--- config.mk ---
export PLATFORM = ihp-sg13g2
export DESIGN_NAME = three_dice_roller_flat
export DESIGN_NICKNAME = d
export VERILOG_FILES = /design/src/rtl/three_dice_roller_if.sv /design/src/rtl/three_dice_roller.sv /design/src/flat_wrapper.sv
export SDC_FILE = /design/constraint.sdc
export NUM_CORES = 1
export LEC_CHECK = 0
export BUFFER_PORTS_ARGS = -buffer_cell sg13g2_buf_2
export CAP_MARGIN = 20
export CORE_MARGIN = 18
export CORE_UTILIZATION = 45
export CTS_CLUSTER_DIAMETER = 150
export CTS_CLUSTER_SIZE = 8
export DETAILED_ROUTE_END_ITERATION = 16
export PLACE_DENSITY = 0.67
export SYNTH_ARGS = -nofsm -noshare
export SYNTH_HDL_FRONTEND = slang
export SYNTH_SLANG_ARGS = --single-unit
--- constraint.sdc ---
create_clock -name clk -period 1.65 [get_ports clk]
set_input_delay 0.165 -clock clk [delete_from_list [all_inputs] [get_ports clk]]
set_output_delay 0.165 -clock clk [all_outputs]
set_load 0.005 [all_outputs]
--- src/rtl/three_dice_roller_if.sv ---
// Handshake and result bundle between the dice roller and its consumer.
// The master side requests rolls and acknowledges results; the slave
// side (the roller) reports busy/valid and the three faces.
// Optional macro ROLL_STATS_EN adds the roll_count/triple_count statistics.
interface three_dice_roller_if;
  logic       roll_req;
  logic       res_ack;
  logic       busy;
  logic       res_valid;
  logic [2:0] face1;
  logic [2:0] face2;
  logic [2:0] face3;
  logic       d1;
  logic       d2;
  logic       d3;
  logic       triple;
`ifdef ROLL_STATS_EN
  logic [15:0] roll_count;
  logic [7:0]  triple_count;

  modport master (
    output roll_req, res_ack,
    input  busy, res_valid, face1, face2, face3, d1, d2, d3, triple,
    input  roll_count, triple_count
  );

  modport slave (
    input  roll_req, res_ack,
    output busy, res_valid, face1, face2, face3, d1, d2, d3, triple,
    output roll_count, triple_count
  );
`else
  modport master (
    output roll_req, res_ack,
    input  busy, res_valid, face1, face2, face3, d1, d2, d3, triple
  );

  modport slave (
    input  roll_req, res_ack,
    output busy, res_valid, face1, face2, face3, d1, d2, d3, triple
  );
`endif
endinterface

--- src/rtl/three_dice_roller.sv ---
// Three-dice roller: a free-running 16-bit Galois LFSR drives three mod-6
// face counters during a fixed spin window; the result is then held until
// the consumer acknowledges it.
// Optional macro ROLL_STATS_EN adds roll_count (wrapping) and triple_count
// (saturating) statistics outputs.
module three_dice_roller #(
  parameter int          SPIN_CYCLES = 8,
  parameter logic [15:0] LFSR_SEED   = 16'hACE1
) (
  input logic            clk,
  input logic            rst,
  three_dice_roller_if.slave bus
);

  // A zero seed would lock the LFSR, so it is replaced by 1.
  localparam logic [15:0] SEED_EFF  = (LFSR_SEED == 16'h0000) ? 16'h0001 : LFSR_SEED;
  localparam logic [15:0] LFSR_MASK = 16'hB400;
  localparam int          CNT_W     = (SPIN_CYCLES > 1) ? $clog2(SPIN_CYCLES) : 1;
  localparam logic [CNT_W-1:0] CNT_LOAD = CNT_W'(SPIN_CYCLES - 1);

  typedef enum logic [1:0] {IDLE, SPIN, DONE} state_t;

  state_t           state_q, state_d;
  logic [15:0]      lfsr_q, lfsr_d;
  logic [CNT_W-1:0] cnt_q, cnt_d;
  logic [2:0]       face1_q, face1_d;
  logic [2:0]       face2_q, face2_d;
  logic [2:0]       face3_q, face3_d;
  logic             triple_q, triple_d;
  logic             start_roll;
  logic             spin_last;

  // Advance a face by one step when its tap is set; 6 wraps back to 1.
  function automatic logic [2:0] step_face(input logic [2:0] f, input logic tap);
    if (!tap) return f;
    return (f >= 3'd6) ? 3'd1 : f + 3'd1;
  endfunction

  assign spin_last  = (state_q == SPIN) && (cnt_q == '0);
  assign start_roll = roll_start_cond(state_q, bus.roll_req, bus.res_ack);

  // A roll starts from IDLE on request, or from DONE when the same cycle also acknowledges.
  function automatic logic roll_start_cond(input state_t s, input logic req, input logic ack);
    return ((s == IDLE) && req) || ((s == DONE) && ack && req);
  endfunction

  // State register plus all datapath flops, reset to the idle/seed values.
  always_ff @(posedge clk or posedge rst) begin
    if (rst) begin
      state_q  <= IDLE;
      lfsr_q   <= SEED_EFF;
      cnt_q    <= '0;
      face1_q  <= 3'd1;
      face2_q  <= 3'd1;
      face3_q  <= 3'd1;
      triple_q <= 1'b0;
    end else begin
      state_q  <= state_d;
      lfsr_q   <= lfsr_d;
      cnt_q    <= cnt_d;
      face1_q  <= face1_d;
      face2_q  <= face2_d;
      face3_q  <= face3_d;
      triple_q <= triple_d;
    end
  end

  // Next-state logic for the IDLE/SPIN/DONE sequence.
  always_comb begin
    state_d = state_q;
    unique case (state_q)
      IDLE: if (bus.roll_req) state_d = SPIN;
      SPIN: if (cnt_q == '0) state_d = DONE;
      DONE: if (bus.res_ack) state_d = bus.roll_req ? SPIN : IDLE;
      default: state_d = IDLE;
    endcase
  end

  // Datapath: LFSR always shifts; faces step only in SPIN using pre-shift taps.
  always_comb begin
    lfsr_d   = {1'b0, lfsr_q[15:1]} ^ (lfsr_q[0] ? LFSR_MASK : 16'h0000);
    cnt_d    = cnt_q;
    face1_d  = face1_q;
    face2_d  = face2_q;
    face3_d  = face3_q;
    triple_d = triple_q;
    if (state_q == SPIN) begin
      face1_d = step_face(face1_q, lfsr_q[0]);
      face2_d = step_face(face2_q, lfsr_q[5]);
      face3_d = step_face(face3_q, lfsr_q[10]);
      if (cnt_q != '0) cnt_d = cnt_q - 1'b1;
    end
    if (spin_last) begin
      triple_d = (face1_d == face2_d) && (face2_d == face3_d);
    end
    if ((state_q == DONE) && bus.res_ack) begin
      triple_d = 1'b0;
    end
    if (start_roll) begin
      cnt_d = CNT_LOAD;
    end
  end

  // Outputs decoded from the registered state and faces.
  always_comb begin
    bus.busy      = (state_q == SPIN);
    bus.res_valid = (state_q == DONE);
    bus.face1     = face1_q;
    bus.face2     = face2_q;
    bus.face3     = face3_q;
    bus.d1        = face1_q[0];
    bus.d2        = face2_q[0];
    bus.d3        = face3_q[0];
    bus.triple    = triple_q;
  end

`ifdef ROLL_STATS_EN
  logic [15:0] roll_count_q, roll_count_d;
  logic [7:0]  triple_count_q, triple_count_d;

  // Statistics registers; both clear on reset.
  always_ff @(posedge clk or posedge rst) begin
    if (rst) begin
      roll_count_q   <= 16'h0000;
      triple_count_q <= 8'h00;
    end else begin
      roll_count_q   <= roll_count_d;
      triple_count_q <= triple_count_d;
    end
  end

  // Count every entry into DONE (wrapping) and every triple (saturating).
  always_comb begin
    roll_count_d   = roll_count_q;
    triple_count_d = triple_count_q;
    if (spin_last) begin
      roll_count_d = roll_count_q + 16'h0001;
      if (triple_d && (triple_count_q != 8'hFF)) triple_count_d = triple_count_q + 8'h01;
    end
  end

  assign bus.roll_count   = roll_count_q;
  assign bus.triple_count = triple_count_q;
`endif

endmodule

--- src/flat_wrapper.sv ---
// flat-port wrapper written by rule: the top's interface ports become plain ports
module three_dice_roller_flat 
#(
  parameter int          SPIN_CYCLES = 8,
  parameter logic [15:0] LFSR_SEED   = 16'hACE1
)
  (clk, rst, bus_roll_req, bus_res_ack, bus_busy, bus_res_valid, bus_face1, bus_face2, bus_face3, bus_d1, bus_d2, bus_d3, bus_triple);
  three_dice_roller_if bus_i ();
  input logic clk;
  input logic rst;
  input wire logic [$bits(bus_i.roll_req)-1:0] bus_roll_req;
  input wire logic [$bits(bus_i.res_ack)-1:0] bus_res_ack;
  output wire logic [$bits(bus_i.busy)-1:0] bus_busy;
  output wire logic [$bits(bus_i.res_valid)-1:0] bus_res_valid;
  output wire logic [$bits(bus_i.face1)-1:0] bus_face1;
  output wire logic [$bits(bus_i.face2)-1:0] bus_face2;
  output wire logic [$bits(bus_i.face3)-1:0] bus_face3;
  output wire logic [$bits(bus_i.d1)-1:0] bus_d1;
  output wire logic [$bits(bus_i.d2)-1:0] bus_d2;
  output wire logic [$bits(bus_i.d3)-1:0] bus_d3;
  output wire logic [$bits(bus_i.triple)-1:0] bus_triple;
  assign bus_i.roll_req = bus_roll_req;
  assign bus_i.res_ack = bus_res_ack;
  assign bus_busy = bus_i.busy;
  assign bus_res_valid = bus_i.res_valid;
  assign bus_face1 = bus_i.face1;
  assign bus_face2 = bus_i.face2;
  assign bus_face3 = bus_i.face3;
  assign bus_d1 = bus_i.d1;
  assign bus_d2 = bus_i.d2;
  assign bus_d3 = bus_i.d3;
  assign bus_triple = bus_i.triple;
  three_dice_roller #(.SPIN_CYCLES(SPIN_CYCLES), .LFSR_SEED(LFSR_SEED)) u_core (.clk(clk), .rst(rst), .bus(bus_i));
endmodule
--- ihp-sg13g2_excerpts/config.mk ---
# Excerpt of ihp-sg13g2/config.mk
# A value set with ?= is a default, which the design's own settings replace.
export DONT_USE_CELLS += \
sg13g2_lgcp_1 \
sg13g2_sighold \
sg13g2_slgcp_1 \
sg13g2_dfrbp_2
export IO_PLACER_V ?= Metal2
export IO_PLACER_H ?= Metal3
export CORE_MARGIN ?= 17.5
export PLACE_DENSITY ?= 0.65
export MIN_ROUTING_LAYER    ?= Metal2
export MAX_ROUTING_LAYER    ?= Metal5
--- ihp-sg13g2_excerpts/tech.lef ---
# Excerpt of ihp-sg13g2/lef/sg13g2_tech.lef
LAYER Metal2
  TYPE ROUTING ;
  DIRECTION VERTICAL ;
  PITCH 0.48 ;
  WIDTH 0.20 ;
END Metal2
LAYER Metal3
  TYPE ROUTING ;
  DIRECTION HORIZONTAL ;
  PITCH 0.42 ;
  WIDTH 0.20 ;
END Metal3
LAYER Metal4
  TYPE ROUTING ;
  DIRECTION VERTICAL ;
  PITCH 0.48 ;
  WIDTH 0.20 ;
END Metal4
LAYER Metal5
  TYPE ROUTING ;
  DIRECTION HORIZONTAL ;
  PITCH 0.42 ;
  WIDTH 0.20 ;
END Metal5
# Excerpt of ihp-sg13g2/lef/sg13g2_stdcell.lef
SITE CoreSite
  CLASS CORE ;
  SIZE 0.48 BY 3.78 ;
END CoreSite
--- ihp-sg13g2_excerpts/setRC.tcl ---
# Excerpt of ihp-sg13g2/setRC.tcl
# kohm/um and pF/um, for estimates until the routed wires are extracted.
set_layer_rc -layer Metal2 -resistance 2.53519E-03 -capacitance 1.69121E-04
set_layer_rc -layer Metal3 -resistance 1.54329E-03 -capacitance 1.82832E-04
set_layer_rc -layer Metal4 -resistance 6.31424E-04 -capacitance 1.66454E-04
set_layer_rc -layer Metal5 -resistance 6.84051E-04 -capacitance 8.57431E-05
set_wire_rc -signal -resistance 2.07259E-03 -capacitance 1.73072E-04
set_wire_rc -clock -resistance 2.48603E-03 -capacitance 1.44812E-04
--- ihp-sg13g2_excerpts/cells.lib ---
/* Parts of the Liberty data used for synthesis and timing (excerpt, values as in the source).
   Cells: for some kinds of gate, the type with the most instances after synthesis of the first run.
   It also covers part of the worst setup path after layout of the first run. Some of that path's
   arcs have their delay table, in full. Of an arc's conditions, only those that set its delay on
   the path are kept. Everything else is left out. */
/* ihp-sg13g2/lib/sg13g2_stdcell_typ_1p20V_25C.lib */
library (sg13g2_stdcell_typ_1p20V_25C) {
  delay_model : table_lookup;
  capacitive_load_unit (1,pf);
  leakage_power_unit : "1pW";
  time_unit : "1ns";
  voltage_unit : "1V";
  nom_temperature : 25;
  nom_voltage : 1.2;
  operating_conditions (sg13g2_stdcell_typ_1p20V_25C) {
    process : 1;
    temperature : 25;
    voltage : 1.2;
  }
  lu_table_template (TIMING_DELAY_7x7ds1) {
    variable_1 : input_net_transition;
    variable_2 : total_output_net_capacitance;
  }
  cell (sg13g2_a221oi_1) {
    area : 14.5152;
    pin (Y) {
      direction : "output";
      function : "!((A1*A2)+(B1*B2)+C1)";
      max_capacitance : 0.3;
      timing () {
        related_pin : "A2";
        timing_sense : negative_unate;
        timing_type : combinational;
        when : "(A1 * B1 * !B2 * !C1)";
        cell_rise (TIMING_DELAY_7x7ds1) {
          index_1 ("0.0186, 0.0966, 0.174, 0.3294, 0.6408, 1.263, 2.5074");
          index_2 ("0.001, 0.0234, 0.039, 0.0648, 0.108, 0.18, 0.3");
          values ( \
            "0.118621, 0.318279, 0.455509, 0.682144, 1.06126, 1.69295, 2.74547", \
            "0.148888, 0.349803, 0.48724, 0.714417, 1.09371, 1.72585, 2.77782", \
            "0.16945, 0.373222, 0.510878, 0.738071, 1.11769, 1.74922, 2.80309", \
            "0.200227, 0.415539, 0.554807, 0.782205, 1.16219, 1.79458, 2.84683", \
            "0.241427, 0.486626, 0.633852, 0.867223, 1.24912, 1.88153, 2.93511", \
            "0.2868, 0.592015, 0.759565, 1.01333, 1.41199, 2.05194, 3.10514", \
            "0.339234, 0.742133, 0.949066, 1.24206, 1.68704, 2.36914, 3.44898" \
          );
        }
      }
    }
    pin (A1) {
      direction : "input";
      capacitance : 0.00296655;
    }
    pin (A2) {
      direction : "input";
      capacitance : 0.00300247;
    }
    pin (B1) {
      direction : "input";
      capacitance : 0.00292453;
    }
    pin (B2) {
      direction : "input";
      capacitance : 0.00302059;
    }
    pin (C1) {
      direction : "input";
      capacitance : 0.0028559;
    }
  }
  cell (sg13g2_dfrbpq_1) {
    area : 48.9888;
    cell_leakage_power : 510.516;
    pin (Q) {
      direction : "output";
      function : "IQ";
      max_capacitance : 0.3;
    }
    pin (CLK) {
      direction : "input";
      capacitance : 0.00276968;
    }
    pin (D) {
      direction : "input";
      capacitance : 0.00141962;
    }
    pin (RESET_B) {
      direction : "input";
      capacitance : 0.00508666;
    }
    ff (IQ,IQN) {
      clear : "RESET_B'";
      clocked_on : "CLK";
      next_state : "D";
    }
  }
  cell (sg13g2_inv_1) {
    area : 5.4432;
    cell_leakage_power : 63.0032;
    pin (Y) {
      direction : "output";
      function : "!(A)";
      max_capacitance : 0.3;
    }
    pin (A) {
      direction : "input";
      capacitance : 0.00286745;
    }
  }
  cell (sg13g2_mux2_1) {
    area : 18.144;
    cell_leakage_power : 246.339;
    pin (X) {
      direction : "output";
      function : "(!S*A0)+(S*A1)";
      max_capacitance : 0.3;
    }
    pin (A0) {
      direction : "input";
      capacitance : 0.00278055;
    }
    pin (A1) {
      direction : "input";
      capacitance : 0.00288461;
    }
    pin (S) {
      direction : "input";
      capacitance : 0.00505031;
    }
  }
  cell (sg13g2_nand2b_2) {
    area : 14.5152;
    pin (Y) {
      direction : "output";
      function : "!(!A_N*B)";
      max_capacitance : 0.6;
      timing () {
        related_pin : "A_N";
        timing_sense : positive_unate;
        timing_type : combinational;
        cell_fall (TIMING_DELAY_7x7ds1) {
          index_1 ("0.0186, 0.0966, 0.174, 0.3294, 0.6408, 1.263, 2.5074");
          index_2 ("0.001, 0.0468, 0.078, 0.1296, 0.216, 0.36, 0.6");
          values ( \
            "0.0842136, 0.188233, 0.254974, 0.364938, 0.548765, 0.855287, 1.36588", \
            "0.122387, 0.226631, 0.293458, 0.40356, 0.587554, 0.894106, 1.40512", \
            "0.148539, 0.254066, 0.320917, 0.431082, 0.615266, 0.92166, 1.43262", \
            "0.18721, 0.295218, 0.362141, 0.472347, 0.656424, 0.963047, 1.47398", \
            "0.240283, 0.354225, 0.421262, 0.53126, 0.715459, 1.02227, 1.53309", \
            "0.305728, 0.43165, 0.497936, 0.608675, 0.79228, 1.09934, 1.60973", \
            "0.386684, 0.53154, 0.601177, 0.71073, 0.894434, 1.20021, 1.71059" \
          );
        }
      }
    }
    pin (A_N) {
      direction : "input";
      capacitance : 0.00219968;
    }
    pin (B) {
      direction : "input";
      capacitance : 0.00561566;
    }
  }
  cell (sg13g2_o21ai_1) {
    area : 9.072;
    cell_leakage_power : 126.64;
    pin (Y) {
      direction : "output";
      function : "!((A1+A2)*B1)";
      max_capacitance : 0.3;
    }
    pin (A1) {
      direction : "input";
      capacitance : 0.00337155;
    }
    pin (A2) {
      direction : "input";
      capacitance : 0.0033406;
    }
    pin (B1) {
      direction : "input";
      capacitance : 0.00320963;
    }
  }
}
# Cells and area after synthesis of the first run, for the excerpt's cell types
synth_cell_usage:
  columns: ["cell_type", "count", "total_area_um2"]
  rows:
  - ["dfrbpq_1", 31, 1518.7]
  - ["inv_1", 16, 87.1]
  - ["mux2_1", 8, 145.2]
  - ["o21ai_1", 7, 63.5]
  - ["a221oi_1", 1, 14.5]
  - ["nand2b_2", 1, 14.5]
  - ["types not in the excerpt (16)", 49, 468.1]
  - ["all cells", 113, 2311.5]

# Worst setup path after layout of the first run, arc by arc
# Loads are pin plus wire capacitance. Wire resistance can move a delay away from a plain table lookup.
layout_launch:
  path_type: "flip-flop to flip-flop"
  launch_clk_at_ns: 0.2108
layout_path_arcs:
  columns: ["cell_type", "arc", "edge_in_out", "wire_delay_in_ns", "in_slew_ns", "fanout", "load_pF", "cell_delay_ns", "t_out_ns"]
  rows:
  - ["dfrbpq_1", "CLK->Q", "rise->fall", 0.0000, 0.0378, 3, 0.0099, 0.1852, 0.3960]
  - ["nand2b_2", "A_N->Y", "fall->fall", 0.0001, 0.0389, 7, 0.0365, 0.1745, 0.5706]
  - ["buf_1", "A->X", "fall->fall", 0.0003, 0.1231, 7, 0.0311, 0.1667, 0.7376]
  - ["nor3_2", "B->Y", "fall->rise", 0.0002, 0.1026, 1, 0.0062, 0.1142, 0.8519]
  - ["o21ai_1", "A2->Y", "rise->fall", 0.0000, 0.0813, 3, 0.0135, 0.1160, 0.9680]
  - ["a221oi_1", "A2->Y", "fall->rise", 0.0001, 0.0972, 1, 0.0040, 0.1763, 1.1444]
  - ["nand3_1", "B->Y", "rise->fall", 0.0000, 0.1200, 1, 0.0056, 0.1148, 1.2592]
  - ["o21ai_1", "A2->Y", "fall->rise", 0.0001, 0.0782, 1, 0.0016, 0.0857, 1.3449]
layout_capture:
  t_arrival_ns: 1.3449
  t_required_ns: 1.7369
  slack_ns: 0.3919

==> flow_summary.toml, run 1 <==
[drt]
num_vias = 832
drt_wl_total_um = 3411
wire_per_inst_um = 24.02
route.detailed.drc = 0
ant_nets = 0
dr.pass1.iters = 5
vias_per_cell = 5.859
drt_iter0_drc = 33

[grt]
track_usage = 0.04581
antenna_found_initial = 0
grt_util_metal3 = 0.07011
grtUsagemetal2 = 0.1190
grt_remaining_overflow = 0
grt_max_degree = 9
first_global_vias = 880
grt_pass1_wl_um = 5493
top_usage_layer = "Metal2"
grt_use_metal4 = 0

[clock_tree]
insertion_delay_ns = 0.21
clkSlewWorstSetupHoldPaths_ns = 0.04
ctsResizeCount = 0
clk_path_buf_depth = 2
cts_tree = "done"
cts_hold_buf = 0
numCtsBuffers = 9
postCtsSetupBuffers = 0
h-tree-depth = 3
cts_root_buf = "buf_4"
cts.sinks = 31

[sta]
slew_violations = 0
hold_viol = 0
max_slew_margin = 0.9096
fin_skew_ns = 0.005270
max_freq_ghz = 0.7949
worst_slew_pin_slew_ns = 0.2268
drv_fanout = 0
fin_setup_tns_ns = 0
setup_viol = 0
rsz0062_at_grt = "no"
fin_crit_sh = 0.7625
min_period_ns = 1.258

[hold_path]
holdPathStages = 3
min_to = "u_core.state_q[1]$_DFFE_PP0P_"
worstHoldStart = "bus_res_ack"
hold_class = "input pin to flop"

[setup_path]
r2r-start = "u_core.state_q[1]$_DFFE_PP0P_"
cp_max_fo = 7
required_ns = 1.74
r2r_cells = 7
max_stage_delay_ns = 0.19
path_cells = "nand2b_2 -> buf_1 -> nor3_2 -> o21ai_1 -> a221oi_1 -> nand3_1 -> o21ai_1"
cp_data_arrival_time_ns = 1.34
crit_path_end_kind = "flop"
path_class = "flop to flop"
cpMaxStageDelayCell = "dfrbpq_1"
cpMostUsedCell = "o21ai_1"
rrSetupSlack_ns = 0.39
start_kind = "flop"
worst_r2r_endpoint = "u_core.bus.triple$_DFFE_PP0P_"
cp-startpoint = "u_core.state_q[1]$_DFFE_PP0P_"

[floorplan]
tapCellCount = 0
floorplan.rows = 18
core_area_um2 = 4834
die_y_um = 107.7
die_x_um = 107.7
io_pins = 19
start_util = 0.4782
dieArea_um2 = 11590

[yosys]
ys.flop_type = "dfrbpq_1"
avgSynthCellArea_um2 = 20.46
synth_seq_area_share = 0.6570
syn_inst = 113
yosys_warnings = 1
yosysTopAreaCellShare = 0.6570
synth_common_cells = "31 x dfrbpq_1, 16 x inv_1, 8 x mux2_1, 7 x nor2_1, 7 x o21ai_1"
synth-seq-cells = 31
synth_area_leaders = "dfrbpq_1 66%, mux2_1 6.3%, inv_1 3.8%, o21ai_1 2.7%, nor3_1 2.4%"
synth_nets = 117
syn_area_um2 = 2312
yosysMostFrequentCell = "dfrbpq_1"
ys_types = 22
yosys.area.top_type = "dfrbpq_1"

[power]
peakVddDrop_mv = 3.232
power.density_nw_per_um2 = 920.6
p_leak_nw = 154.9

[layout]
area_delta_synth_final_pct = 12.95
final_layout_size_suffix_gt1_frac = 0.2113
nets = 147
fin_cells = 142
n_antenna_cell = 0

[flow_run]
cap_violations = 0

[placement]
place_inst = 132
gp_congestion = 0.4588
hpwl_um = 2634
numPortBuffers = 18

[status]
status = "complete, no violations"
[routing by layer]
layer,routed length (um),vias to the layer above
Metal1,-,451
Metal2,1828,371
Metal3,1556,10
Metal4,26,0
Metal5,0,-
[worst max path at each step]
stage                                    end  slack, ns  depth (start not counted)
4_1_cts        u_core.bus.triple$_DFFE_PP0P_       0.41                          7
3_5_place_dp   u_core.bus.triple$_DFFE_PP0P_       0.42                          7
5_1_grt        u_core.bus.triple$_DFFE_PP0P_       0.28                          7
2_1_floorplan  u_core.bus.triple$_DFFE_PP0P_       0.61                          7
3_3_place_gp   u_core.bus.triple$_DFFE_PP0P_       0.49                          7
6_report       u_core.bus.triple$_DFFE_PP0P_       0.39                          7
[cells by family (layout without fill, tap and decap cells)]
family,count (synthesis),count (layout),share of synthesized area
buffers and inverters,21,50,0.05809
AOI/OAI and AO/OA,12,12,0.05022
muxes,8,8,0.06280
DFF,31,31,0.6570
xor gates and xnor gates,3,3,0.01884
and+or+nand+nor,38,38,0.1531
[power breakdown]
group	internal (W)	total, W	switching (W)
registers	0.00124	0.00134	0.000101
clock network	0.000201	0.000369	0.000168
logic	0.000341	0.000692	0.000351
[layout by cell type, fill, tap and decap left out, types with 2 or more instances in the layout]
cell type | synthesis | routed
buf_1 | 3 | 5
inv_1 | 16 | 17
nor2b_1 | 4 | 4
nand2_1 | 5 | 5
xor2_1 | 2 | 2
mux2_1 | 8 | 8
nand3b_1 | 4 | 4
o21ai_1 | 7 | 7
nand3_1 | 5 | 5
nor3_1 | 6 | 6
a21oi_1 | 3 | 3
nand4_1 | 2 | 2
buf_4 | 1 | 9
nor2_1 | 7 | 7
buf_2 | 0 | 18
nand2b_1 | 3 | 3
dfrbpq_1 | 31 | 31
[cell type report]
| class | instances | area (um2) |
|---|---|---|
| Fill cell | 259 | 2223 |
| Sequential cell | 31 | 1519 |
| Multi-Input combinational cell | 61 | 658.6 |
| Timing Repair Buffer | 23 | 199.6 |
| Clock buffer | 9 | 130.6 |
| Inverter | 17 | 97.98 |
| Clock inverter | 1 | 5.443 |
[sequential cells by signal, indices dropped and copies added, names as in the netlist]
register           flops
u_core.lfsr_q         16
u_core.bus.face1       3
u_core.bus.face2       3
u_core.bus.face3       3
u_core.cnt_q           3
u_core.state_q         2
u_core.bus.triple      1
[metrics by stage]
stage	area (um2)	power, W	worst slack [ns]	hold slack, ns	utilization
finish	2611	0.002404	0.3919	0.1595	0.5402
global route	2611	0.002548	0.2779	0.1616	0.5402
CTS	2611	0.002422	0.4071	0.1598	0.5402
detailed placement	2475	0.002052	0.4186	0.1862	0.5120
global placement	2475	0.002025	0.4864	0.1846	0.5120
floorplan	2312	0.001817	0.6105	0.1836	-
[worst max-delay path: cells and delay by family (launching register included)]
kind | cells | cell delay, ns
and+or+nand+nor | 3 | 0.39
AOI/OAI and AO/OA | 3 | 0.39
buffers and inverters | 1 | 0.17
DFF | 1 | 0.19
Power figures use the tool's default switching activity.
==> inputs of run 2 (changes only) <==
Clock period 1.65 ns to 1.25 ns, I/O delays scaled along.
==> flow_summary.toml, run 2 (synthesized netlist as in run 1, its figures left out) <==
[status]
status = "complete, no violations"

[layout]
regMostFlops = "u_core.lfsr_q"
final_common_cell = "dfrbpq_1"
fill_cells = 259
final_layout_size_suffix_gt1_frac = 0.2381
nets = 152
area_delta_synth_final_pct = 15.23
n_antenna_cell = 0
fin_cells = 147
final_cell_mix = "30 x dfrbpq_1, 19 x buf_2, 17 x inv_1, 9 x buf_4, 9 x buf_1"
largest_register_ffs = 16

[setup_path]
r2r_cells = 7
required_ns = 1.34
cp_data_arrival_time_ns = 1.27
start_kind = "flop"
r2r-start = "u_core.state_q[1]$_DFFE_PP0P_"
cp_max_fo = 7
worst_r2r_endpoint = "u_core.bus.triple$_DFFE_PP0P_"
rrSetupSlack_ns = 0.06
crit_path_end_kind = "flop"
path_class = "flop to flop"

[sta]
drv_fanout = 0
hold_viol = 0
setup_viol = 0
max_slew_margin = 0.9112
worst_slew_pin_slew_ns = 0.2226
slew_violations = 0
max_freq_ghz = 0.8407
fin_setup_tns_ns = 0
min_period_ns = 1.189
fin_crit_sh = 0.9515
fin_skew_ns = 0.002438

[floorplan]
dieArea_um2 = 11590
die_y_um = 107.7
floorplan.rows = 18
tapCellCount = 0
core_area_um2 = 4834
start_util = 0.4782
die_x_um = 107.7
io_pins = 19

[clock_tree]
insertion_delay_ns = 0.21
cts_root_buf = "buf_4"
clkSlewWorstSetupHoldPaths_ns = 0.04
clk_path_buf_depth = 2
numCtsBuffers = 9
cts.sinks = 31
h-tree-depth = 3
cts_tree = "done"

[power]
peakVddDrop_mv = 6.605
p_leak_nw = 150.7
power.density_nw_per_um2 = 1215

[hold_path]
worstHoldStart = "bus_res_ack"
hold_class = "input pin to flop"
min_to = "u_core.state_q[1]$_DFFE_PP0P_"
holdPathStages = 3

[drt]
drt_wl_total_um = 3519
wire_per_inst_um = 23.94
num_vias = 883
vias_per_cell = 6.007
drt_iter0_drc = 36
route.detailed.drc = 0
dr.pass1.iters = 4
ant_nets = 0

[grt]
first_global_vias = 912
grt_remaining_overflow = 0
grt_pass1_wl_um = 5565
grt_max_degree = 9
antenna_found_initial = 0
track_usage = 0.04654

[placement]
gp_congestion = 0.4586
place_inst = 133
numPortBuffers = 18
hpwl_um = 2631

[flow_run]
cap_violations = 0
-- run 2: cell count changes in the layout (fill, tap and decap cells not counted), sizes merged --
cell,previous run,this run
buf,32,37
-- run 2: cell type report --
cell class                      instances  area (um2)  share of cell area
Clock buffer                            9       130.6             0.04905
Multi-Input combinational cell         61       671.3              0.2520
Sequential cell                        31        1520              0.5708
Timing Repair Buffer                   28       237.7             0.08924
Inverter                               17       97.98             0.03678
Clock inverter                          1       5.443            0.002044
-- run 2: worst max-delay path by stage --
stage / start / endpoint / cells past startpoint
final: u_core.state_q[1]$_DFFE_PP0P_ / u_core.bus.triple$_DFFE_PP0P_ / 7
after detailed placement: u_core.state_q[1]$_DFFE_PP0P_ / u_core.bus.triple$_DFFE_PP0P_ / 7
after global routing: u_core.state_q[1]$_DFFE_PP0P_ / u_core.bus.triple$_DFFE_PP0P_ / 7
after floorplan: u_core.state_q[1]$_DFFE_PP0P_ / u_core.bus.triple$_DFFE_PP0P_ / 7
after global placement: u_core.state_q[1]$_DFFE_PP0P_ / u_core.bus.triple$_DFFE_PP0P_ / 7
after CTS: u_core.state_q[1]$_DFFE_PP0P_ / u_core.bus.triple$_DFFE_PP0P_ / 7
-- run 2: critical path: stages, from the launching register on --
cell and delay (ns):
dfrbpq_2 0.19, nand2b_2 0.17, buf_1 0.11, nor3_2 0.09, o21ai_1 0.12, a221oi_1 0.18, nand3_1 0.12, o21ai_1 0.10
-- run 2: per-stage QoR --
| step | util | hold slack (ns) | cell area, um2 | total power, W | setup WS, ns |
|---|---|---|---|---|---|
| after global placement | 0.5135 | 0.1848 | 2482 | 0.002675 | 0.08068 |
| after floorplan | - | 0.1836 | 2312 | 0.002399 | 0.2105 |
| after CTS | 0.5417 | 0.1217 | 2618 | 0.003203 | 0.03307 |
| final | 0.5511 | 0.1329 | 2664 | 0.003236 | 0.06056 |
| after global routing | 0.5511 | 0.1258 | 2664 | 0.003427 | -0.01238 |
| after detailed placement | 0.5135 | 0.1869 | 2482 | 0.002707 | 0.04700 |
-- run 2: timing repair --
item	in CTS	in global routing
resized for setup	0	5
setup endpoints to repair	0	1
setup buffers	0	4
hold buffers	0	0
-- run 2: power by group --
group          switching (W)  internal, W  total (W)
clock network       0.000220     0.000265   0.000485
logic               0.000476     0.000495   0.000971
registers           0.000139      0.00164    0.00178
-- run 2: per-layer routing --
metal   global-route usage  wire length, um  vias to the layer above
Metal1                   -                -                      466
Metal2              0.1152             1799                      402
Metal3             0.07399             1638                       15
Metal4            0.002118               81                        0
Metal5                   0                0                        -
==> inputs of run 3 (changes only) <==
Settings changed: GPL_TIMING_DRIVEN set to 0, PLACE_DENSITY 0.67 to 0.7, SETUP_SLACK_MARGIN set to 0.5.
Clock period 1.25 ns to 1 ns, I/O delays scaled along.
==> flow_summary.toml, run 3 (synthesized netlist as in run 1, its figures left out) <==
[power]
p_int_w = 0.003430
power_frac_clock = 0.130
p_leak_nw = 133.3
combPwrFrac = 0.384
fin_total_pwr_w = 0.004672
power_frac_seq = 0.486
peakVddDrop_mv = 9.358
p_sw_w = 0.001243
sw_frac_of_total = 0.2660
power.density_nw_per_um2 = 1546

[setup_path]
crit_path_end_kind = "flop"
start_kind = "flop"
path_class = "flop to flop"
cp_max_fo = 5
max_stage_delay_ns = 0.18
r2r-start = "u_core.state_q[1]$_DFFE_PP0P_"
r2r_cells = 9
required_ns = 1.08
cp_data_arrival_time_ns = 1.29
cpMaxStageDelayCell = "dfrbpq_2"
path_delay_family = "simple AND/OR/NAND/NOR gates"
worst_r2r_endpoint = "u_core.bus.triple$_DFFE_PP0P_"
path_cells = "nand2b_2 -> buf_8 -> inv_8 -> nand3b_1 -> mux2_2 -> buf_1 -> mux2_1 -> nand3_1 -> o21ai_1"
cp_num_buf_inv = 3
rrSetupSlack_ns = -0.21

[floorplan]
io_pins = 19
die_x_um = 107.7
tapCellCount = 0
core_area_um2 = 4834
start_util = 0.4782
floorplan.rows = 18
die_y_um = 107.7
dieArea_um2 = 11590

[status]
status = "finished, violations left"
violations = "setup timing"

[grt]
track_usage = 0.05390
first_global_vias = 1027
antenna_found_initial = 0
grt_pass1_wl_um = 6400
grt_max_degree = 9
grt_remaining_overflow = 0

[sta]
hold_viol = 0
drv_fanout = 0
setup_viol = 2
final.setup.worst_slack_ns = -0.2104
slew_violations = 0
fin_setup_tns_ns = -0.4052
max_slew_margin = 0.9016
rsz0062_at_grt = "yes"
fin_skew_ns = 0.005890
max_freq_ghz = 0.8262
worst_slew_pin_slew_ns = 0.2468
fin_crit_sh = 1.210
min_period_ns = 1.210

[placement]
place_worst_setup_slack_ns = -0.3551
hpwl_um = 2639
place_area_um2 = 2538
place_inst = 137
numPortBuffers = 18
gp_congestion = 0.4750

[layout]
n_antenna_cell = 0
fill_cells = 247
final_layout_size_suffix_gt1_frac = 0.3765
final_cell_mix = "22 x buf_1, 21 x buf_2, 20 x dfrbpq_1, 12 x inv_1, 11 x dfrbpq_2"
nets = 175
area_delta_synth_final_pct = 30.77
fin_cells = 170
final_common_cell = "buf_1"
fin_area_um2 = 3023
largest_register_ffs = 16
regMostFlops = "u_core.lfsr_q"

[hold_path]
hold_class = "input pin to flop"
holdPathStages = 3
min_to = "u_core.state_q[1]$_DFFE_PP0P_"
worstHoldStart = "bus_res_ack"

[drt]
detailroute.wirelength.metal3_um = 1739
ant_nets = 0
vias_per_cell = 5.706
wire_per_inst_um = 23.58
num_vias = 970
drt_iter0_drc = 36
route.detailed.drc = 0
drt_wl_total_um = 4009
dr.pass1.iters = 4
metal2_length_um = 2254
wl_metal4_um = 15

[clock_tree]
clk_path_buf_depth = 2
cts.sinks = 31
cts_root_buf = "buf_4"
numCtsBuffers = 9
h-tree-depth = 3
cts_tree = "done"
cts_hold_buf = 0
clkSlewWorstSetupHoldPaths_ns = 0.03
insertion_delay_ns = 0.22

[flow_run]
cap_violations = 0
run 3: repair_timing:
action                                  in CTS  in global routing
endpoints found under the hold margin        0                  0
pin swaps                                    5                  7
setup buffers                               17                  6
endpoints found under the setup margin      49                 32
resized for setup                           27                 12
run 3: metrics by stage:
stage | utilization | hold slack [ns]
final | 0.6254 | 0.08802
after global routing | 0.6254 | 0.07523
after CTS | 0.6047 | 0.08054
after detailed placement | 0.5252 | 0.1856
after global placement | 0.5161 | 0.1856
after floorplan | - | 0.1836
run 3: worst reg2reg max path, stage delays in order, from the launching register on:
cell      delay, ns
dfrbpq_2       0.18
nand2b_2       0.13
buf_8          0.10
inv_8          0.03
nand3b_1       0.10
mux2_2         0.18
buf_1          0.07
mux2_1         0.10
nand3_1        0.09
o21ai_1        0.10
run 3: cell type report:
cell class	instances	area (um2)	share of cell area
Clock inverter	1	5.443	0.001801
Buffer	4	36.29	0.01200
Inverter	17	125.2	0.04142
Clock buffer	9	130.6	0.04322
Sequential cell	31	1539	0.5090
Timing Repair Buffer	47	493.5	0.1633
Multi-Input combinational cell	61	693.1	0.2293
run 3: worst max-delay path by stage:
stage | startpoint | to | slack, ns | cells past startpoint
after floorplan | u_core.state_q[1]$_DFFE_PP0P_ | u_core.bus.triple$_DFFE_PP0P_ | -0.03 | 6
after global placement | u_core.state_q[1]$_DFFE_PP0P_ | u_core.bus.triple$_DFFE_PP0P_ | -0.15 | 7
after detailed placement | u_core.state_q[1]$_DFFE_PP0P_ | u_core.bus.triple$_DFFE_PP0P_ | -0.36 | 8
after CTS | u_core.state_q[1]$_DFFE_PP0P_ | u_core.bus.triple$_DFFE_PP0P_ | -0.19 | 8
after global routing | u_core.state_q[1]$_DFFE_PP0P_ | u_core.bus.triple$_DFFE_PP0P_ | -0.29 | 8
final | u_core.state_q[1]$_DFFE_PP0P_ | u_core.bus.triple$_DFFE_PP0P_ | -0.21 | 9
run 3: power by group through the flow:
stage | logic, W | registers (W) | clock network, W
floorplan | 0.000811 | 0.00220 | 0
CTS | 0.00161 | 0.00226 | 0.000622
detailed placement | 0.00120 | 0.00225 | 0
global route | 0.00195 | 0.00230 | 0.000675
finish | 0.00179 | 0.00227 | 0.000608
global placement | 0.00115 | 0.00222 | 0
run 3: per-layer routing:
layer	GRT usage	part of all wire	up-vias
Metal5	0	0	-
Metal2	0.1427	0.56	453
Metal4	0	0.0037	0
Metal1	-	-	511
Metal3	0.08045	0.43	6
